The PDK used here is ASAP7 with modified .lib files: the timing, capacitance and power values were changed, while the .lef, .gds and wire RC files are unchanged. All results below are for the modified .lib, and differ from what the original PDK gives.

===== src/rtl/rf_raddr_gen_if.sv =====
// Bundle between the RF read-address generator, the register file read port
// and the XNOR/popcount datapath.
interface rf_raddr_gen_if #(
  parameter int ADDR_W = 7,
  parameter int DATA_W = 32,
  parameter int PASS_W = 7
);
  logic              start;
  logic [ADDR_W-1:0] base_addr;
  logic [ADDR_W-1:0] end_addr;
  logic [PASS_W-1:0] num_pass;
  logic              rf_ren;
  logic [ADDR_W-1:0] rf_raddr;
  logic [DATA_W-1:0] rf_rdata;
  logic [DATA_W-1:0] out_data;
  logic              out_valid;
  logic              out_ready;
  logic              out_last;
  logic              out_final;
  logic              busy;
  logic              done;
  logic              err;

  modport master (
    output start, base_addr, end_addr, num_pass, rf_rdata, out_ready,
    input  rf_ren, rf_raddr, out_data, out_valid, out_last, out_final,
           busy, done, err
  );

  modport slave (
    input  start, base_addr, end_addr, num_pass, rf_rdata, out_ready,
    output rf_ren, rf_raddr, out_data, out_valid, out_last, out_final,
           busy, done, err
  );
endinterface


===== src/rtl/rf_raddr_gen.sv =====
// Sweeps [base..end] num_pass times, issues synchronous RF reads and buffers
// returned words in a 2-entry skid buffer in front of a valid/ready output.
module rf_raddr_gen #(
  parameter int ADDR_W = 7,
  parameter int DATA_W = 32,
  parameter int PASS_W = 7
) (
  input logic           clk,
  input logic           rst,
  rf_raddr_gen_if.slave bus
);
  localparam logic [1:0] S_IDLE  = 2'd0;
  localparam logic [1:0] S_ISSUE = 2'd1;
  localparam logic [1:0] S_DRAIN = 2'd2;

  logic [1:0]        state_q, state_d;
  logic [ADDR_W-1:0] addr_q, addr_d;
  logic [ADDR_W-1:0] base_q, base_d;
  logic [ADDR_W-1:0] end_q, end_d;
  logic [PASS_W-1:0] np_q, np_d;
  logic [PASS_W-1:0] pass_q, pass_d;
  logic              busy_q, busy_d;
  logic              done_q, done_d;
  logic              err_q, err_d;

  logic                   infl_q, infl_last_q, infl_fin_q;
  logic [1:0][DATA_W-1:0] mem_q;
  logic [1:0]             lst_q, fin_q;
  logic                   rd_ptr_q, wr_ptr_q;
  logic [1:0]             occ_q;

  logic       out_valid, pop, issue, at_end, last_pass;
  logic [2:0] lvl;

  assign out_valid = (occ_q != 2'd0);
  assign pop       = out_valid & bus.out_ready;
  // Entries held or already on their way, net of this cycle's pop.
  assign lvl       = {1'b0, occ_q} + {2'b0, infl_q} - {2'b0, pop};
  assign issue     = (state_q == S_ISSUE) && (lvl < 3'd2);
  assign at_end    = (addr_q == end_q);
  assign last_pass = (pass_q == np_q - PASS_W'(1));

  always_comb begin
    state_d = state_q;
    addr_d  = addr_q;
    base_d  = base_q;
    end_d   = end_q;
    np_d    = np_q;
    pass_d  = pass_q;
    busy_d  = busy_q;
    done_d  = 1'b0;
    err_d   = err_q;
    case (state_q)
      S_IDLE: if (bus.start) begin
        base_d = bus.base_addr;
        end_d  = bus.end_addr;
        np_d   = bus.num_pass;
        addr_d = bus.base_addr;
        pass_d = '0;
        err_d  = 1'b0;
        if ((bus.base_addr > bus.end_addr) || (bus.num_pass == '0)) begin
          err_d  = 1'b1;
          done_d = 1'b1;
        end else begin
          busy_d  = 1'b1;
          state_d = S_ISSUE;
        end
      end
      S_ISSUE: if (issue) begin
        if (at_end) begin
          addr_d = base_q;
          pass_d = pass_q + PASS_W'(1);
          if (last_pass) state_d = S_DRAIN;
        end else begin
          addr_d = addr_q + ADDR_W'(1);
        end
      end
      S_DRAIN: if (pop && fin_q[rd_ptr_q]) begin
        done_d  = 1'b1;
        busy_d  = 1'b0;
        state_d = S_IDLE;
      end
      default: state_d = S_IDLE;
    endcase
  end

  always_ff @(posedge clk or posedge rst) begin
    if (rst) begin
      state_q <= S_IDLE;
      addr_q  <= '0;
      base_q  <= '0;
      end_q   <= '0;
      np_q    <= '0;
      pass_q  <= '0;
      busy_q  <= 1'b0;
      done_q  <= 1'b0;
      err_q   <= 1'b0;
    end else begin
      state_q <= state_d;
      addr_q  <= addr_d;
      base_q  <= base_d;
      end_q   <= end_d;
      np_q    <= np_d;
      pass_q  <= pass_d;
      busy_q  <= busy_d;
      done_q  <= done_d;
      err_q   <= err_d;
    end
  end

  // Tags follow the read through the RF latency and land with the data.
  always_ff @(posedge clk or posedge rst) begin
    if (rst) begin
      infl_q      <= 1'b0;
      infl_last_q <= 1'b0;
      infl_fin_q  <= 1'b0;
      mem_q       <= '0;
      lst_q       <= '0;
      fin_q       <= '0;
      rd_ptr_q    <= 1'b0;
      wr_ptr_q    <= 1'b0;
      occ_q       <= '0;
    end else begin
      infl_q      <= issue;
      infl_last_q <= issue & at_end;
      infl_fin_q  <= issue & at_end & last_pass;
      if (infl_q) begin
        mem_q[wr_ptr_q] <= bus.rf_rdata;
        lst_q[wr_ptr_q] <= infl_last_q;
        fin_q[wr_ptr_q] <= infl_fin_q;
        wr_ptr_q        <= ~wr_ptr_q;
      end
      if (pop) rd_ptr_q <= ~rd_ptr_q;
      occ_q <= occ_q + {1'b0, infl_q} - {1'b0, pop};
    end
  end

  assign bus.rf_ren    = issue;
  assign bus.rf_raddr  = addr_q;
  assign bus.out_valid = out_valid;
  assign bus.out_data  = out_valid ? mem_q[rd_ptr_q] : '0;
  assign bus.out_last  = out_valid & lst_q[rd_ptr_q];
  assign bus.out_final = out_valid & fin_q[rd_ptr_q];
  assign bus.busy      = busy_q;
  assign bus.done      = done_q;
  assign bus.err       = err_q;
endmodule


===== src/flat_wrapper.sv =====
// flat-port wrapper written by rule: the top's interface ports become plain ports
module rf_raddr_gen_flat 
#(
  parameter int ADDR_W = 7,
  parameter int DATA_W = 32,
  parameter int PASS_W = 7
)
  (clk, rst, bus_start, bus_base_addr, bus_end_addr, bus_num_pass, bus_rf_rdata, bus_out_ready, bus_rf_ren, bus_rf_raddr, bus_out_data, bus_out_valid, bus_out_last, bus_out_final, bus_busy, bus_done, bus_err);
  rf_raddr_gen_if #(.ADDR_W(ADDR_W), .DATA_W(DATA_W), .PASS_W(PASS_W)) bus_i ();
  input logic clk;
  input logic rst;
  input wire logic [$bits(bus_i.start)-1:0] bus_start;
  input wire logic [$bits(bus_i.base_addr)-1:0] bus_base_addr;
  input wire logic [$bits(bus_i.end_addr)-1:0] bus_end_addr;
  input wire logic [$bits(bus_i.num_pass)-1:0] bus_num_pass;
  input wire logic [$bits(bus_i.rf_rdata)-1:0] bus_rf_rdata;
  input wire logic [$bits(bus_i.out_ready)-1:0] bus_out_ready;
  output wire logic [$bits(bus_i.rf_ren)-1:0] bus_rf_ren;
  output wire logic [$bits(bus_i.rf_raddr)-1:0] bus_rf_raddr;
  output wire logic [$bits(bus_i.out_data)-1:0] bus_out_data;
  output wire logic [$bits(bus_i.out_valid)-1:0] bus_out_valid;
  output wire logic [$bits(bus_i.out_last)-1:0] bus_out_last;
  output wire logic [$bits(bus_i.out_final)-1:0] bus_out_final;
  output wire logic [$bits(bus_i.busy)-1:0] bus_busy;
  output wire logic [$bits(bus_i.done)-1:0] bus_done;
  output wire logic [$bits(bus_i.err)-1:0] bus_err;
  assign bus_i.start = bus_start;
  assign bus_i.base_addr = bus_base_addr;
  assign bus_i.end_addr = bus_end_addr;
  assign bus_i.num_pass = bus_num_pass;
  assign bus_i.rf_rdata = bus_rf_rdata;
  assign bus_i.out_ready = bus_out_ready;
  assign bus_rf_ren = bus_i.rf_ren;
  assign bus_rf_raddr = bus_i.rf_raddr;
  assign bus_out_data = bus_i.out_data;
  assign bus_out_valid = bus_i.out_valid;
  assign bus_out_last = bus_i.out_last;
  assign bus_out_final = bus_i.out_final;
  assign bus_busy = bus_i.busy;
  assign bus_done = bus_i.done;
  assign bus_err = bus_i.err;
  rf_raddr_gen #(.ADDR_W(ADDR_W), .DATA_W(DATA_W), .PASS_W(PASS_W)) u_core (.clk(clk), .rst(rst), .bus(bus_i));
endmodule

===== config.mk =====
export PLATFORM = asap7
export DESIGN_NAME = rf_raddr_gen_flat
export DESIGN_NICKNAME = d
export VERILOG_FILES = /design/src/rtl/rf_raddr_gen_if.sv /design/src/rtl/rf_raddr_gen.sv /design/src/flat_wrapper.sv
export SDC_FILE = /design/constraint.sdc
export NUM_CORES = 1
export LEC_CHECK = 0
export ABC_AREA = 0
export BUFFER_PORTS_ARGS = -buffer_cell BUFx2_ASAP7_75t_R
export CAP_MARGIN = 20
export CELL_PAD_IN_SITES_DETAIL_PLACEMENT = 1
export CELL_PAD_IN_SITES_GLOBAL_PLACEMENT = 2
export CORE_MARGIN = 1
export CORE_UTILIZATION = 42
export CORNER = WC
export CTS_CLUSTER_DIAMETER = 5
export DETAILED_ROUTE_END_ITERATION = 7
export PLACE_DENSITY_LB_ADDON = 0.1
export SLEW_MARGIN = 20
export SYNTH_ARGS = -nofsm -noshare
export SYNTH_HDL_FRONTEND = slang
export SYNTH_SLANG_ARGS = --single-unit
export TNS_END_PERCENT = 100
export WC_NLDM_LIB_FILES = /design/modified/asap7sc7p5t_AO_RVT_SS_nldm_211120.lib /design/modified/asap7sc7p5t_INVBUF_RVT_SS_nldm_220122.lib /design/modified/asap7sc7p5t_OA_RVT_SS_nldm_211120.lib /design/modified/asap7sc7p5t_SIMPLE_RVT_SS_nldm_211120.lib /design/modified/asap7sc7p5t_SEQ_RVT_SS_nldm_220123.lib

===== constraint.sdc =====
# times in ps, capacitances in fF
create_clock -name clk -period 550 [get_ports clk]
set_clock_uncertainty 5 [all_clocks]
set_input_delay 82.5 -clock clk [delete_from_list [all_inputs] [get_ports clk]]
set_output_delay 82.5 -clock clk [all_outputs]
set_load 0.5 [all_outputs]

===== asap7_excerpts/config.mk =====
# Excerpt of asap7/config.mk
# A value set with ?= is a default, which the design's own settings replace.
export DONT_USE_CELLS          = *x1p*_ASAP7* *xp*_ASAP7*
export DONT_USE_CELLS          += SDF* ICG*
export MIN_ROUTING_LAYER       ?= M2
export MIN_CLK_ROUTING_LAYER   ?= M4
export MAX_ROUTING_LAYER       ?= M7

===== asap7_excerpts/tech.lef =====
# Excerpt of asap7/lef/asap7_tech_1x_201209.lef
LAYER M2
  TYPE ROUTING ;
  DIRECTION HORIZONTAL ;
  WIDTH 0.018 ;
  PITCH 0.045 0.036 ;
END M2
LAYER M3
  TYPE ROUTING ;
  DIRECTION VERTICAL ;
  PITCH 0.036 ;
  WIDTH 0.018 ;
END M3
LAYER M4
  TYPE ROUTING ;
  DIRECTION HORIZONTAL ;
  PITCH 0.048 ;
  WIDTH 0.024 ;
END M4
LAYER M5
  TYPE ROUTING ;
  DIRECTION VERTICAL ;
  PITCH 0.048 ;
  WIDTH 0.024 ;
END M5
LAYER M6
  TYPE ROUTING ;
  DIRECTION HORIZONTAL ;
  PITCH 0.064 ;
  WIDTH 0.032 ;
END M6
LAYER M7
  TYPE ROUTING ;
  DIRECTION VERTICAL ;
  PITCH 0.064 ;
  WIDTH 0.032 ;
  TYPE ROUTING ;
  DIRECTION VERTICAL ;
END M7
# Excerpt of asap7/lef/asap7sc7p5t_28_R_1x_220121a.lef
SITE asap7sc7p5t
  CLASS CORE ;
  SIZE 0.054 BY 0.270 ;
END asap7sc7p5t

===== asap7_excerpts/setRC.tcl =====
# Excerpt of asap7/setRC.tcl
# kohm/um and fF/um, for estimates until the routed wires are extracted.
set_layer_rc -layer M2 -resistance 4.62311E-02 -capacitance 1.84542E-01
set_layer_rc -layer M3 -resistance 3.63251E-02 -capacitance 1.53955E-01
set_layer_rc -layer M4 -resistance 2.03083E-02 -capacitance 1.89434E-01
set_layer_rc -layer M5 -resistance 1.93005E-02 -capacitance 1.71593E-01
set_layer_rc -layer M6 -resistance 1.18619E-02 -capacitance 1.76146E-01
set_layer_rc -layer M7 -resistance 1.25311E-02 -capacitance 1.47030E-01
set_wire_rc -signal -resistance 3.23151E-02 -capacitance 1.73323E-01
set_wire_rc -clock -resistance 5.13971E-02 -capacitance 1.44549E-01

===== asap7_excerpts/modified/cells.lib =====
/* modified .lib: these are not the original PDK's values */
/* Excerpt of the modified library that the flow read. It holds, for a selection of cell families,
   the type with the most total area after synthesis of the first run. It also covers part of the
   worst setup path after synthesis of the first run. Some of that path's arcs have their delay
   table, with only the index points near the path's slews and loads. Further tables are examples,
   with their first few index points only. Units and nominal conditions, the same in each file, are
   given once. Other cells, attributes and tables are omitted. */
/* /design/modified/asap7sc7p5t_AO_RVT_SS_nldm_211120.lib (modified) */
library (asap7sc7p5t_AO_RVT_SS_nldm_211120) {
  delay_model : table_lookup;
  capacitive_load_unit (1,ff);
  leakage_power_unit : "1pW";
  time_unit : "1ps";
  voltage_unit : "1V";
  nom_voltage : 0.63;
  lu_table_template (delay_template_7x7_x1) {
    variable_1 : input_net_transition;
    variable_2 : total_output_net_capacitance;
  }
  cell (AO21x1_ASAP7_75t_R) {
    area : 0.08748;
    leakage_power () {
      value : 2058.29;
    }
    pin (Y) {
      direction : output;
      function : "(A1 * A2) + (B)";
      timing () {
        related_pin : "A1";
        timing_sense : positive_unate;
        timing_type : combinational;
        cell_rise (delay_template_7x7_x1) {
          index_1 ("5, 10, 20");
          index_2 ("0.72, 1.44, 2.88");
          values ( \
            "20.8508, 25.2878, 33.4623", \
            "21.9178, 26.3574, 34.5307", \
            "23.9816, 28.3921, 36.5682" \
          );
        }
      }
    }
    pin (A1) {
      direction : input;
      capacitance : 0.504216;
    }
    pin (A2) {
      direction : input;
      capacitance : 0.517687;
    }
    pin (B) {
      direction : input;
      capacitance : 0.518558;
    }
  }
}
/* /design/modified/asap7sc7p5t_INVBUF_RVT_SS_nldm_220122.lib (modified) */
library (asap7sc7p5t_INVBUF_RVT_SS_nldm_211120) {
  lu_table_template (delay_template_7x7_x1) {
    variable_1 : input_net_transition;
    variable_2 : total_output_net_capacitance;
  }
  cell (BUFx2_ASAP7_75t_R) {
    area : 0.0729;
    leakage_power () {
      value : 2923.15;
    }
    pin (Y) {
      direction : output;
      function : "A";
      timing () {
        related_pin : "A";
        timing_sense : positive_unate;
        timing_type : combinational;
        cell_fall (delay_template_7x7_x1) {
          index_1 ("10, 20, 40, 80, 160");
          index_2 ("1.44, 2.88, 5.76, 11.52, 23.04");
          values ( \
            "31.983, 37.0321, 45.6549, 61.4341, 92.0587", \
            "35.9247, 40.9916, 49.6028, 65.41, 96.0663", \
            "43.5882, 48.6636, 57.2406, 72.8838, 103.468", \
            "55.6838, 61.0956, 70.0026, 85.8957, 116.441", \
            "71.4982, 77.4901, 86.8641, 103.166, 133.91" \
          );
        }
      }
    }
    pin (A) {
      direction : input;
      capacitance : 0.36468;
    }
  }
  cell (INVx1_ASAP7_75t_R) {
    area : 0.04374;
    leakage_power () {
      value : 1060.74;
    }
    pin (Y) {
      direction : output;
      function : "!A";
      timing () {
        related_pin : "A";
        timing_sense : negative_unate;
        timing_type : combinational;
        cell_rise (delay_template_7x7_x1) {
          index_1 ("5, 10");
          index_2 ("0.72, 1.44");
          values ( \
            "6.95522, 10.2363", \
            "8.19385, 11.4976" \
          );
        }
      }
    }
    pin (A) {
      direction : input;
      capacitance : 0.549828;
    }
  }
}
/* /design/modified/asap7sc7p5t_OA_RVT_SS_nldm_211120.lib (modified) */
library (asap7sc7p5t_OA_RVT_SS_nldm_211120) {
  lu_table_template (delay_template_7x7_x1) {
    variable_1 : input_net_transition;
    variable_2 : total_output_net_capacitance;
  }
  power_lut_template (power_template_7x7_x1) {
    variable_1 : input_transition_time;
    variable_2 : total_output_net_capacitance;
  }
  cell (OA211x2_ASAP7_75t_R) {
    area : 0.11664;
    pin (Y) {
      direction : output;
      function : "(A1 * B * C) + (A2 * B * C)";
      timing () {
        related_pin : "A2";
        timing_sense : positive_unate;
        timing_type : combinational;
        cell_fall (delay_template_7x7_x1) {
          index_1 ("20, 40");
          index_2 ("1.44, 2.88");
          values ( \
            "31.4717, 35.1324", \
            "34.9498, 38.6102" \
          );
        }
      }
    }
    pin (A1) {
      direction : input;
      capacitance : 0.447993;
    }
    pin (A2) {
      direction : input;
      capacitance : 0.476589;
    }
    pin (B) {
      direction : input;
      capacitance : 0.361293;
    }
    pin (C) {
      direction : input;
      capacitance : 0.371404;
    }
  }
  cell (OA21x2_ASAP7_75t_R) {
    area : 0.10206;
    leakage_power () {
      value : 2096.37;
    }
    pin (Y) {
      direction : output;
      function : "(A1 * B) + (A2 * B)";
      internal_power () {
        related_pin : "B";
        when : "(!A1 * A2)";
        rise_power (power_template_7x7_x1) {
          index_1 ("5, 10");
          index_2 ("1.44, 2.88");
          values ( \
            "0.156926, 0.163819", \
            "0.15473, 0.161381" \
          );
        }
      }
    }
    pin (A1) {
      direction : input;
      capacitance : 0.507875;
    }
    pin (A2) {
      direction : input;
      capacitance : 0.537495;
    }
    pin (B) {
      direction : input;
      capacitance : 0.526292;
    }
  }
}
/* /design/modified/asap7sc7p5t_SIMPLE_RVT_SS_nldm_211120.lib (modified) */
library (asap7sc7p5t_SIMPLE_RVT_SS_nldm_211120) {
  lu_table_template (delay_template_7x7_x1) {
    variable_1 : input_net_transition;
    variable_2 : total_output_net_capacitance;
  }
  power_lut_template (power_template_7x7_x1) {
    variable_1 : input_transition_time;
    variable_2 : total_output_net_capacitance;
  }
  cell (AND4x1_ASAP7_75t_R) {
    area : 0.10206;
    leakage_power () {
      value : 1673.91;
    }
    pin (Y) {
      direction : output;
      function : "(A * B * C * D)";
      timing () {
        related_pin : "A";
        timing_sense : positive_unate;
        timing_type : combinational;
        cell_rise (delay_template_7x7_x1) {
          index_1 ("5, 10, 20");
          index_2 ("0.72, 1.44");
          values ( \
            "27.0361, 31.5311", \
            "27.7526, 32.2316", \
            "29.372, 33.8549" \
          );
        }
      }
    }
    pin (A) {
      direction : input;
      capacitance : 0.525408;
    }
    pin (B) {
      direction : input;
      capacitance : 0.485394;
    }
    pin (C) {
      direction : input;
      capacitance : 0.481944;
    }
    pin (D) {
      direction : input;
      capacitance : 0.500157;
    }
  }
  cell (NAND2x1_ASAP7_75t_R) {
    area : 0.08748;
    leakage_power () {
      value : 928.109;
    }
    pin (Y) {
      direction : output;
      function : "(!A) + (!B)";
      timing () {
        related_pin : "A";
        timing_sense : negative_unate;
        timing_type : combinational;
        cell_rise (delay_template_7x7_x1) {
          index_1 ("5, 10, 20");
          index_2 ("0.72, 1.44, 2.88");
          values ( \
            "8.90676, 11.731, 17.2604", \
            "9.8851, 12.7336, 18.2859", \
            "11.9901, 14.8213, 20.3738" \
          );
        }
      }
      internal_power () {
        related_pin : "B";
        rise_power (power_template_7x7_x1) {
          index_1 ("5, 10, 20");
          index_2 ("0.72, 1.44, 2.88");
          values ( \
            "0.154834, 0.159677, 0.1632", \
            "0.148475, 0.154539, 0.158739", \
            "0.143537, 0.146808, 0.152931" \
          );
        }
      }
    }
    pin (A) {
      direction : input;
      capacitance : 0.841658;
    }
    pin (B) {
      direction : input;
      capacitance : 0.841244;
    }
  }
  cell (NOR2x1_ASAP7_75t_R) {
    area : 0.08748;
    leakage_power () {
      value : 1460.73;
    }
    pin (Y) {
      direction : output;
      function : "(!A * !B)";
      timing () {
        related_pin : "A";
        timing_sense : negative_unate;
        timing_type : combinational;
        cell_rise (delay_template_7x7_x1) {
          index_1 ("5, 10");
          index_2 ("0.72, 1.44, 2.88");
          values ( \
            "8.78516, 11.7147, 17.5099", \
            "9.81338, 12.7647, 18.5837" \
          );
        }
      }
    }
    pin (A) {
      direction : input;
      capacitance : 0.82738;
    }
    pin (B) {
      direction : input;
      capacitance : 0.840976;
    }
  }
  cell (OR2x2_ASAP7_75t_R) {
    area : 0.08748;
    leakage_power () {
      value : 2624.8;
    }
    pin (Y) {
      direction : output;
      function : "(A) + (B)";
      timing () {
        related_pin : "A";
        timing_sense : positive_unate;
        timing_type : combinational;
        cell_rise (delay_template_7x7_x1) {
          index_1 ("5, 10");
          index_2 ("1.44, 2.88, 5.76");
          values ( \
            "18.0232, 21.6893, 28.3246", \
            "19.3242, 22.9869, 29.643" \
          );
        }
      }
    }
    pin (A) {
      direction : input;
      capacitance : 0.387888;
    }
    pin (B) {
      direction : input;
      capacitance : 0.399193;
    }
  }
  cell (TIEHIx1_ASAP7_75t_R) {
    area : 0.04374;
    leakage_power () {
      value : 1.39936;
    }
    pin (H) {
      direction : output;
      function : "1";
    }
  }
  cell (XNOR2x2_ASAP7_75t_R) {
    area : 0.16038;
    leakage_power () {
      value : 2984.76;
    }
    pin (Y) {
      direction : output;
      function : "(A * B) + (!A * !B)";
      timing () {
        related_pin : "A";
        timing_sense : positive_unate;
        timing_type : combinational;
        when : "B";
        cell_rise (delay_template_7x7_x1) {
          index_1 ("5, 10, 20");
          index_2 ("1.44, 2.88, 5.76");
          values ( \
            "29.3256, 34.7376, 44.0887", \
            "30.5426, 35.9566, 45.3085", \
            "32.9413, 38.3453, 47.7002" \
          );
        }
      }
    }
    pin (A) {
      direction : input;
      capacitance : 0.694687;
    }
    pin (B) {
      direction : input;
      capacitance : 0.661269;
    }
  }
}
/* /design/modified/asap7sc7p5t_SEQ_RVT_SS_nldm_220123.lib (modified) */
library (asap7sc7p5t_SEQ_RVT_SS_nldm_220123) {
  lu_table_template (delay_template_7x7) {
    variable_1 : input_net_transition;
    variable_2 : total_output_net_capacitance;
  }
  power_lut_template (passive_power_template_7x1) {
    variable_1 : input_transition_time;
  }
  cell (DFFASRHQNx1_ASAP7_75t_R) {
    area : 0.37908;
    leakage_power () {
      value : 5045.53;
    }
    pin (QN) {
      direction : output;
      function : "IQN";
      timing () {
        related_pin : "CLK";
        timing_sense : non_unate;
        timing_type : rising_edge;
        cell_fall (delay_template_7x7) {
          index_1 ("5, 10, 20");
          index_2 ("0.72, 1.44");
          values ( \
            "65.0797, 72.6557", \
            "66.5637, 74.1568", \
            "69.562, 77.1361" \
          );
        }
      }
    }
    pin (CLK) {
      direction : input;
      capacitance : 0.355865;
      internal_power () {
        when : "(!D * !RESETN * !SETN * !QN)";
        rise_power (passive_power_template_7x1) {
          index_1 ("5, 10");
          values ( \
            "0.214391, 0.212803" \
          );
        }
      }
    }
    pin (D) {
      direction : input;
      capacitance : 0.432805;
    }
    pin (RESETN) {
      direction : input;
      capacitance : 0.5773;
    }
    pin (SETN) {
      direction : input;
      capacitance : 0.841656;
    }
    ff (IQN,IQNN) {
      clear : "!SETN";
      clocked_on : "CLK";
      next_state : "!D";
      preset : "!RESETN";
    }
  }
}

Results with the modified .lib:
# ---- The excerpt's cells in the synthesized netlist of the first run
# lib_cell count total_area_um2
set synth_cells_by_type {}
lappend synth_cells_by_type {DFFASRHQNx1 115 43.594}
lappend synth_cells_by_type {NAND2x1 130 11.372}
lappend synth_cells_by_type {OA21x2 100 10.206}
lappend synth_cells_by_type {BUFx2 76 5.540}
lappend synth_cells_by_type {OA211x2 44 5.132}
lappend synth_cells_by_type {XNOR2x2 21 3.368}
lappend synth_cells_by_type {INVx1 67 2.931}
lappend synth_cells_by_type {AO21x1 16 1.400}
lappend synth_cells_by_type {AND4x1 7 0.714}
lappend synth_cells_by_type {OR2x2 8 0.700}
lappend synth_cells_by_type {NOR2x1 5 0.437}
lappend synth_cells_by_type {TIEHIx1 1 0.044}
lappend synth_cells_by_type {{types not in the excerpt (23)} 74 9.419}
lappend synth_cells_by_type {{all cells} 664 94.857}

# ---- Worst setup path after synthesis of the first run, arc by arc
# OpenSTA, ideal clock, no wires.
dict set report synth_launch {
  path_kind {register to output}
  launch_clock_arrival_ps 0.0
}
# lib_cell arc edge_in_out input_transition_ps fanout output_load_fF cell_delay_ps t_out_ps
set synth_path_arcs {}
lappend synth_path_arcs {DFFASRHQNx1 {CLK to QN} {rise to fall} 0.0 1 0.36 59.9 59.9}
lappend synth_path_arcs {BUFx2 {A to Y} {fall to fall} 24.5 6 2.75 42.2 102.1}
lappend synth_path_arcs {BUFx2 {A to Y} {fall to fall} 23.2 10 6.78 53.6 155.7}
lappend synth_path_arcs {BUFx2 {A to Y} {fall to fall} 44.1 10 4.98 56.2 211.9}
lappend synth_path_arcs {OA211x2 {A2 to Y} {fall to fall} 35.1 1 0.36 31.4 243.3}
lappend synth_path_arcs {BUFx2 {A to Y} {fall to fall} 11.4 1 0.50 29.2 272.5}
dict set report synth_path_end {
  arrival_time_ps 272.5
  required_time_ps 462.5
  path_slack_ps 190.0
}

Results with the modified .lib:
==> key figures, run 1 <==
Worst setup path
  • Worst path top cell family by delay: flip-flops
  • Slowest-stage cell, CP: DFFASRHQNx1
  • Worst setup endpoint: bus_out_final
  • Max stage delay on crit path: 106 ps
  • CP bufs+invs: 1
  • Crit path launch: u_core.occ_q[0]
  • Crit end category: output pin
  • RR Endpoint: u_core.pass_q[5]
  • Worst EP arrival: 405 ps
  • Internal reg-to-reg setup slack: 168 ps
  • R2r startpoint: u_core.bus.rf_raddr[2]
  • Crit-path cells: NAND2x1, OA211x2, BUFx2
  • WS Path Type: register to output pin
  • Worst r2r path cells: 8
  • CP Depth: 3
  • Crit path max fanout: 36
  • Nature of the critical path startpoint: register
  • Worst EP required: 463 ps

Drt
  • Routed WL per cell: 1.89 um
  • Post-DR vias/cell: 6.32
  • TritonRoute pass-1 iters: 3
  • Post-DRT Antenna Nets: 0
  • Residual DRC: 0
  • Initial DRC count: 119
  • Detailed-route via count: 6342
  • Routed Wire Length: 1900 um

Clock network
  • TritonCTS Sinks: 115
  • TritonCTS buffer count: 17
  • Worst skew pair latency: 120 ps
  • H-tree depth: 4
  • Hold buffer count at CTS: 52
  • TritonCTS clock tree: built
  • Clock root cell: BUFx4
  • Postcts setup bufs: 0
  • Maximum root-to-sink buffer count: 2
  • Cts repair resizes: 0
  • Clk slew on worst S/H paths: 21 ps

Timing
  • RSZ-0062 raised after global routing: false
  • Worst slew margin: 0.279
  • Final hold vios: 0
  • Slew @ Worst Pin: 231 ps
  • Setup TNS: 0 ps
  • Final setup vio count: 0
  • Max Clock Freq: 2030 MHz
  • Tmin final: 492 ps
  • Fin crit share: 0.895
  • Final slew viol count: 0

Power and ir drop
  • Total power: 1300 uW
  • PwrDens: 11200 mW/mm2
  • Lkg Pwr: 1.32 uW
  • Max VDD drop: 3.06 mV

Global routing
  • Vias in the first global route: 6436
  • Grt total ovfl: 0
  • Pin count of the biggest net entering global routing: 79
  • Global-route wire length before repair: 3120 um
  • Total GRT Usage: 0.0839

Place
  • GP Congestion: 0.525
  • Dpl hpwl: 1320 um
  • Port-buffer cells: 102

Finish
  • Storage element area: 43.6 um2
  • Area of the multi-input gates: 41.7 um2
  • Layout area overhead: 22.3%
  • Number of nets in the layout: 937
  • N_diodes: 0
  • Fillers: 1523
  • Share of layout cells above drive strength 1: 0.434

Floorplan
  • I/O pin count: 103
  • Die height: 17.0 um
  • Chip width: 17.0 um
  • Row cnt: 55
  • Core Footprint: 222 um2
  • Initial Util: 0.427
  • Die area: 290 um2

Synthesis
  • Register bit total from synthesis: 115
  • Largest cells by area after synthesis: DFFASRHQNx1 46%, NAND2x1 12%, OA21x2 11%
  • Sequential element share of the synthesized area: 0.460
  • Most common cell in the netlist: NAND2x1
  • Warnings from Yosys: 1
  • Top FF cell, synth: DFFASRHQNx1
  • Post-synth top area cell: DFFASRHQNx1
  • Mapped Cells: 664
  • Post-Syn Area per Cell: 0.143 um2
  • Netlist Area Pre-Place: 94.9 um2
  • FFs w/ async S/R, synth: 1.00
  • Most frequent cells after synthesis: 130 x NAND2x1, 115 x DFFASRHQNx1, 100 x OA21x2
  • Post-synth top area share: 0.460
  • Number of library cell types mapped by synthesis: 35

Outcome
  • Status: finished, final reports clean

Worst hold path
  • Worst hold path type: input port to register

Run
  • Max-cap viol count: 0
## worst min-delay path, cell delays in order
cell     delay [ps]
BUFx2            27
INVx1            20
NAND2x1          10
OA21x2           13
## worst min-delay path by stage
stage | start | to | slack [ps] | depth (start not counted)
floorplan | u_core.bus.busy | u_core.bus.busy | 54 | 1
global placement | u_core.bus.busy | u_core.bus.busy | 57 | 1
detailed placement | u_core.bus.busy | u_core.bus.busy | 56 | 1
CTS | bus_base_addr[1] | u_core.base_q[1] | 5 | 4
global route | bus_base_addr[1] | u_core.base_q[1] | 4 | 4
finish | bus_base_addr[1] | u_core.base_q[1] | 10 | 4
## routing by layer
layer  global-route usage  up-vias  wire length, um
M4                 0.0257       66              125
M3                  0.178      222              990
M1                      -     2462                -
M5                 0.0230        0               56
M6                      0        0                0
M2                  0.183     3592              727
M7                      0        -                0
## kinds of logic (layout without fill, tap and decap cells)
logic type / count (synthesis) / after routing / share of synthesized area
AO/OA/AOI/OAI: 189 / 189 / 0.217
AND/OR/NAND/NOR: 179 / 179 / 0.172
buffers and inverters: 150 / 265 / 0.101
flip-flops: 115 / 115 / 0.460
XOR/XNOR: 30 / 30 / 0.0512
other: 1 / 115 / 0.000461
## layout make-up
class	instances	area share
Inverter	68	0.0268
Timing Repair Buffer	165	0.112
Multi-Input combinational cell	398	0.359
Tie cell	115	0.0434
Clock buffer	24	0.0499
Tap cell	110	0.0277
Clock inverter	8	0.00490
Sequential cell	115	0.376
## sequential cells by signal, indices dropped and copies added, names as in the netlist, 2 cells and up
register	count
u_core.lst_q	2
u_core.state_q	2
u_core.mem_q	64
u_core.end_q	7
u_core.occ_q	2
u_core.fin_q	2
u_core.pass_q	7
u_core.bus.rf_raddr	7
u_core.np_q	7
u_core.base_q	7
## per-stage QoR
stage               hold WS (ps)   util  cell area (um2)  worst slack (ps)  instances
CTS                         4.74  0.519              115              48.4        999
finish                      9.92  0.522              116              57.7       1003
global route                3.77  0.522              116              29.1       1003
detailed placement          56.4  0.473              105               177        915
floorplan                   54.3      -             99.8               164        778
global placement            56.8  0.473              105               180        915
## cell usage in the layout, fill, tap and decap left out, types with 2 or more instances in the layout
cell / synthesis / layout
OA21x2: 100 / 100
BUFx16f: 0 / 2
AND3x1: 5 / 5
OR3x1: 8 / 8
NAND2x1: 130 / 130
AOI211x1: 2 / 2
XNOR2x2: 21 / 21
AOI21x1: 3 / 3
INVx3: 0 / 6
OAI21x1: 13 / 13
XNOR2x1: 3 / 3
AND5x1: 2 / 2
OA211x2: 44 / 44
OR4x1: 3 / 3
AO21x1: 16 / 16
DFFASRHQNx1: 115 / 115
NOR2x1: 5 / 5
OR2x2: 8 / 8
OAI22x1: 7 / 7
INVx2: 0 / 2
BUFx10: 0 / 16
AND2x2: 6 / 6
INVx1: 67 / 66
BUFx2: 76 / 156
AND4x1: 7 / 7
BUFx24: 0 / 5
BUFx6f: 4 / 7
XOR2x2: 6 / 6
TIEHIx1: 1 / 115
OA22x2: 2 / 2
BUFx4f: 0 / 2
## where the power goes
group	switching (uW)	total [uW]	internal, uW	leakage, uW
clock network	71.9	267	195	0.203
registers	79.5	420	340	0.373
logic	237	615	378	0.743
total	388	1300	913	1.32
Note: power is estimated with default switching activity, not from simulation.
==> inputs of run 2 (changes only) <==
--- a/config.mk
+++ b/config.mk
@@ -6,7 +6,7 @@
 export NUM_CORES = 1
 export LEC_CHECK = 0
 export ABC_AREA = 0
-export BUFFER_PORTS_ARGS = -buffer_cell BUFx2_ASAP7_75t_R
+export BUFFER_PORTS_ARGS = -buffer_cell BUFx3_ASAP7_75t_R
 export CAP_MARGIN = 20
 export CELL_PAD_IN_SITES_DETAIL_PLACEMENT = 1
 export CELL_PAD_IN_SITES_GLOBAL_PLACEMENT = 2
Results with the modified .lib:
==> run 2 against run 1 <==
Combinational power increased by 4.2%; flip-flop and latch count is the same; hold slack worse by 5.2 ps; wire length up 0.16%; clock power down 29%; register-to-register slack improved by 2 ps; sequential share of layout area increased by 0.39 points; die area unchanged; sequential power about the same; global-route usage fell by 0.15 points; critical path type unchanged; highest routed layer unchanged.
==> key figures, run 2 (synthesis results as in run 1) <==
Place
  • Placed Cells: 915 (unchanged)
  • GP Congestion: 0.516 (was 0.525)
  • Port-buffer cells: 102 (unchanged)
  • Setup WS pre-CTS: 177 ps (about the same)
  • Dpl hpwl: 1330 um (was 1320 um)

Floorplan
  • Chip width: 17.0 um (unchanged)
  • Die area: 290 um2 (unchanged)
  • I/O pin count: 103 (unchanged)
  • Row cnt: 55 (unchanged)
  • Core Footprint: 222 um2 (unchanged)
  • Die height: 17.0 um (unchanged)
  • Initial Util: 0.427 (unchanged)

Timing
  • Setup TNS: 0 ps (unchanged)
  • Final setup vio count: 0 (unchanged)
  • Fin crit share: 0.893 (was 0.895)
  • Slew @ Worst Pin: 218 ps (was 231 ps)
  • Tmin final: 491 ps (was 492 ps)
  • Worst hold slack: 4.73 ps (was 9.92 ps)
  • Max Clock Freq: 2040 MHz (was 2030 MHz)
  • PnR worst setup slack: 58.8 ps (was 57.7 ps)
  • Worst slew margin: 0.318 (was 0.279)
  • RSZ-0062 raised after global routing: false (unchanged)
  • Final hold vios: 0 (unchanged)
  • Final slew viol count: 0 (unchanged)

Clock network
  • TritonCTS buffer count: 17 (unchanged)
  • Maximum root-to-sink buffer count: 2 (unchanged)
  • Clock root cell: BUFx4 (unchanged)
  • Clk slew on worst S/H paths: 20 ps (was 21 ps)
  • Worst skew pair latency: 120 ps (about the same)
  • TritonCTS clock tree: built (unchanged)
  • TritonCTS Sinks: 115 (unchanged)
  • H-tree depth: 4 (unchanged)

Worst hold path
  • Worst hold path type: input port to async pin (was input port to register)

Power and ir drop
  • PwrDens: 10900 mW/mm2 (was 11200 mW/mm2)
  • Max VDD drop: 2.99 mV (was 3.06 mV)
  • Lkg Pwr: 1.30 uW (was 1.32 uW)

Global routing
  • Pin count of the biggest net entering global routing: 62 (was 79)
  • Vias in the first global route: 6389 (was 6436)
  • Grt total ovfl: 0 (unchanged)
  • Total GRT Usage: 0.0824 (was 0.0839)
  • Global-route wire length before repair: 3090 um (was 3120 um)

Finish
  • Commonest non-fill, non-tap cells in the layout: 130 x NAND2x1, 115 x DFFASRHQNx1, 115 x TIEHIx1 (was 156 x BUFx2, 130 x NAND2x1, 115 x DFFASRHQNx1, 115 x TIEHIx1, 100 x OA21x2)
  • Largest Register: u_core.mem_q (unchanged)
  • N_diodes: 0 (unchanged)
  • Area of the multi-input gates: 41.7 um2 (unchanged)
  • Fillers: 1515 (was 1523)
  • Layout Cells excl Fill: 999 (was 1003)
  • Storage element area: 43.6 um2 (unchanged)
  • Share of layout cells above drive strength 1: 0.432 (was 0.434)
  • Number of nets in the layout: 933 (was 937)
  • Max reg flops: 64 (unchanged)
  • Layout area overhead: 21.0% (was 22.3%)
  • Most common cell after layout, fill and taps aside: NAND2x1 (was BUFx2)

Drt
  • Detailed-route via count: 6338 (was 6342)
  • Top layer in use: M5 (unchanged)
  • Post-DR vias/cell: 6.34 (was 6.32)
  • Routed wl M3: 996 um (was 990 um)
  • M4 wire len: 113 um (was 125 um)
  • Routed Wire Length: 1900 um (about the same)
  • TritonRoute pass-1 iters: 4 (was 3)
  • Routed WL per cell: 1.90 um (was 1.89 um)
  • Residual DRC: 0 (unchanged)
  • Post-DRT Antenna Nets: 0 (unchanged)
  • Initial DRC count: 120 (was 119)
  • Wl on M2: 736 um (was 727 um)

Worst setup path
  • WS Path Type: register to output pin (unchanged)
  • Worst EP arrival: 404 ps (was 405 ps)
  • Crit end category: output pin (unchanged)
  • Crit path max fanout: 36 (unchanged)
  • Nature of the critical path startpoint: register (unchanged)
  • Worst r2r path cells: 8 (unchanged)
  • Internal reg-to-reg setup slack: 170 ps (was 168 ps)
  • R2r startpoint: u_core.bus.rf_raddr[6] (was u_core.bus.rf_raddr[2])
  • Crit path launch: u_core.occ_q[0] (unchanged)
  • Worst EP required: 463 ps (about the same)
  • RR Endpoint: u_core.pass_q[3] (was u_core.pass_q[5])

Run
  • Max-cap viol count: 0 (unchanged)

Outcome
  • Status: finished, final reports clean (unchanged)
[run 2: changes by cell type in the layout (fill, tap and decap cells not counted), sizes merged]
cell,before,now
INV,76,79
BUF,189,182
[run 2: what timing repair did]
item / CTS / global route
setup buffers: 0 / 0
hold buffers: 52 / 0
resized for setup: 0 / 0
endpoints found under the hold margin: 89 / 0
[run 2: how the worst max path moves through the flow]
stage,end,slack [ps],cells past startpoint
finish,bus_out_final,59,3
global route,bus_out_final,33,3
CTS,bus_out_final,48,3
detailed placement,bus_out_final,177,3
global placement,bus_out_final,183,3
floorplan,u_core.base_q[0],164,1
[run 2: worst max-delay path, stage by stage (launching register included)]
cell         delay [ps]
DFFASRHQNx1         107
NAND2x1             100
OA211x2              48
BUFx3                29
[run 2: area by class of cell]
| cell class | instances | share of cell area |
|---|---|---|
| clock buffer | 21 | 0.0326 |
| clock inverter | 11 | 0.00635 |
| inverter | 68 | 0.0270 |
| multi-input combinational | 398 | 0.363 |
| sequential | 115 | 0.380 |
| tap | 110 | 0.0279 |
| tie | 115 | 0.0438 |
| timing repair buffer | 161 | 0.120 |
[run 2: routing by layer]
metal	vias up	track usage
M1	2453	-
M2	3596	0.180
M3	220	0.174
M4	69	0.0268
M5	0	0.0219
M6	0	0
M7	-	0
[run 2: through the flow]
stage	area (um2)	power [uW]	util
floorplan	99.8	973	-
CTS	115	1260	0.517
global placement	107	1060	0.480
detailed placement	107	1070	0.480
global route	115	1300	0.517
finish	115	1250	0.517
[run 2: report_power, final]
group	internal, uW	switching (uW)	total, uW	leakage (uW)
clock	121	67.7	189	0.131
combinational	401	240	641	0.796
sequential	340	80.3	421	0.373
total	862	388	1250	1.30
==> inputs of run 3 (changes only) <==
--- a/config.mk
+++ b/config.mk
@@ -8,14 +8,12 @@
 export ABC_AREA = 0
 export BUFFER_PORTS_ARGS = -buffer_cell BUFx3_ASAP7_75t_R
 export CAP_MARGIN = 20
-export CELL_PAD_IN_SITES_DETAIL_PLACEMENT = 1
-export CELL_PAD_IN_SITES_GLOBAL_PLACEMENT = 2
 export CORE_MARGIN = 1
-export CORE_UTILIZATION = 42
+export CORE_UTILIZATION = 57
 export CORNER = WC
 export CTS_CLUSTER_DIAMETER = 5
 export DETAILED_ROUTE_END_ITERATION = 7
-export PLACE_DENSITY_LB_ADDON = 0.1
+export PLACE_DENSITY = 0.81
 export SLEW_MARGIN = 20
 export SYNTH_ARGS = -nofsm -noshare
 export SYNTH_HDL_FRONTEND = slang
Results with the modified .lib:
==> run 3 against run 2 <==
Combinational power fell by 0.8%; non-clock buffer count rose by 4; critical path type unchanged; global-route usage rose by 1.7 points; die area is 23% lower; clock-buffer cell count up 5; hold slack better by 3.1 ps; critical path depth rose by 1; flip-flop and latch count stayed put; sequential power up 1%; via count up 0.79%; power is 4.8% higher; clock power rose by 32%.
==> key figures, run 3 (synthesis results as in run 1) <==
Outcome
  • Status: finished, final reports clean (unchanged)

Drt
  • Post-DRT Antenna Nets: 0 (unchanged)
  • M4 wire len: 165 um (was 113 um)
  • Detailed-route via count: 6388 (was 6338)
  • Post-DR vias/cell: 6.48 (was 6.34)
  • Initial DRC count: 173 (was 120)
  • Routed Wire Length: 1740 um (was 1900 um)
  • Routed WL per cell: 1.77 um (was 1.90 um)
  • Wl on M2: 612 um (was 736 um)
  • Routed wl M3: 901 um (was 996 um)
  • TritonRoute pass-1 iters: 3 (was 4)
  • Residual DRC: 0 (unchanged)

Clock network
  • Maximum root-to-sink buffer count: 2 (unchanged)
  • Clk slew on worst S/H paths: 21 ps (was 20 ps)
  • H-tree depth: 4 (unchanged)
  • Clock root cell: BUFx4 (unchanged)
  • TritonCTS buffer count: 17 (unchanged)
  • TritonCTS clock tree: built (unchanged)
  • Cts repair resizes: 0 (unchanged)
  • TritonCTS Sinks: 115 (unchanged)
  • Postcts setup bufs: 0 (unchanged)
  • Worst skew pair latency: 121 ps (was 120 ps)

Floorplan
  • Chip width: 14.9 um (was 17.0 um)
  • I/O pin count: 103 (unchanged)
  • Initial Util: 0.582 (was 0.427)
  • Die height: 14.9 um (was 17.0 um)
  • Row cnt: 47 (was 55)
  • Core Footprint: 163 um2 (was 222 um2)
  • Die area: 222 um2 (was 290 um2)

Power and ir drop
  • Max VDD drop: 3.33 mV (was 2.99 mV)
  • PwrDens: 11200 mW/mm2 (was 10900 mW/mm2)
  • Total power: 1310 uW (was 1250 uW)
  • Lkg Pwr: 1.38 uW (was 1.30 uW)

Timing
  • PnR worst setup slack: 29.7 ps (was 58.8 ps)
  • Slew @ Worst Pin: 208 ps (was 218 ps)
  • Fin crit share: 0.946 (was 0.893)
  • Final setup vio count: 0 (unchanged)
  • Worst slew margin: 0.350 (was 0.318)
  • Tmin final: 520 ps (was 491 ps)
  • Setup TNS: 0 ps (unchanged)
  • Final hold vios: 0 (unchanged)
  • Final slew viol count: 0 (unchanged)
  • RSZ-0062 raised after global routing: false (unchanged)
  • Max Clock Freq: 1920 MHz (was 2040 MHz)

Worst setup path
  • Worst EP arrival: 433 ps (was 404 ps)
  • Worst EP required: 463 ps (about the same)
  • Crit end category: output pin (unchanged)
  • Crit path max fanout: 42 (was 36)
  • Nature of the critical path startpoint: register (unchanged)
  • WS Path Type: register to output pin (unchanged)

Finish
  • Largest Register: u_core.mem_q (unchanged)
  • Share of layout cells above drive strength 1: 0.434 (was 0.432)
  • Most common cell after layout, fill and taps aside: NAND2x1 (unchanged)
  • Number of nets in the layout: 937 (was 933)
  • N_diodes: 0 (unchanged)
  • Layout area overhead: 22.9% (was 21.0%)
  • Max reg flops: 64 (unchanged)
  • Fillers: 805 (was 1515)
  • Commonest non-fill, non-tap cells in the layout: 130 x NAND2x1, 115 x DFFASRHQNx1, 115 x TIEHIx1 (unchanged)
  • Layout Cells excl Fill: 986 (was 999)
  • Final Util: 0.715 (was 0.517)

Global routing
  • Total GRT Usage: 0.0991 (was 0.0824)
  • Grt total ovfl: 0 (unchanged)
  • Vias in the first global route: 6190 (was 6389)
  • Pin count of the biggest net entering global routing: 90 (was 62)
  • Global-route wire length before repair: 2910 um (was 3090 um)

Worst hold path
  • Worst hold path type: input port to register (was input port to async pin)

Place
  • GP Congestion: 0.585 (was 0.516)
  • Placed Cells: 899 (was 915)
  • Dpl hpwl: 1210 um (was 1330 um)
  • Port-buffer cells: 102 (unchanged)
  • Setup WS pre-CTS: 159 ps (was 177 ps)

Run
  • Max-cap viol count: 0 (unchanged)
==> run 3: cell types whose count changed in the layout (fill, tap and decap cells not counted), sizes merged <==
cell / previous run / this run
BUF: 182 / 191
INV: 79 / 73
==> run 3: area by class of cell <==
class                   count  area [um2]  area share
clock buffers              26        5.61      0.0481
clock inverters             5       0.321     0.00275
inverters                  68        3.11      0.0266
multi-input cells         398        41.7       0.357
flip-flops and latches    115        43.6       0.374
well taps                  94        2.74      0.0235
tie cells                 115        5.03      0.0431
repair buffers            165        14.5       0.125
==> run 3: through the flow <==
stage / area (um2) / hold WS (ps)
finish: 117 / 7.83
global route: 117 / 2.31
CTS: 116 / 5.29
detailed placement: 106 / 56.5
global placement: 106 / 57.1
floorplan: 99.8 / 54.3
==> run 3: routing by layer <==
metal / up-vias / GRT usage / share of wire
M5: 0 / 0.0325 / 0.036
M4: 65 / 0.0314 / 0.095
M3: 374 / 0.199 / 0.52
M2: 3489 / 0.224 / 0.35
M6: 0 / 0 / 0
M7: - / 0 / 0
M1: 2460 / - / -
==> run 3: worst max-delay path, stage by stage (launching register included) <==
cell and delay, ps:
DFFASRHQNx1 136, BUFx6f 90, NAND2x1 14, OA211x2 32
BUFx3 28
==> run 3: worst paths after layout <==
path / startpoint / endpoint / slack, ps / cells past startpoint
worst max-delay path: u_core.rd_ptr_q / bus_out_data[19] / 30 / 4
worst min-delay path: bus_base_addr[1] / u_core.base_q[1] / 8 / 4
worst max register to register: u_core.bus.rf_raddr[6] / u_core.pass_q[6] / 160 / 8
worst min register to register: u_core.bus.busy / u_core.bus.busy / 57 / 1
max in group asynchronous: rst / u_core.pass_q[5] / 300 / 7
min in group asynchronous: rst / u_core.mem_q[55] / 32 / 4
==> run 3: repair_timing <==
item	4_1_cts	5_1_grt
endpoints found under the setup margin	0	0
hold endpoints to repair	89	17
hold buffers	52	2
==> run 3: where the power goes <==
group          switching (uW)  internal [uW]  leakage [uW]
clock network            65.6            184         0.187
registers                84.5            340         0.373
logic                     234            401         0.821
total                     384            925          1.38
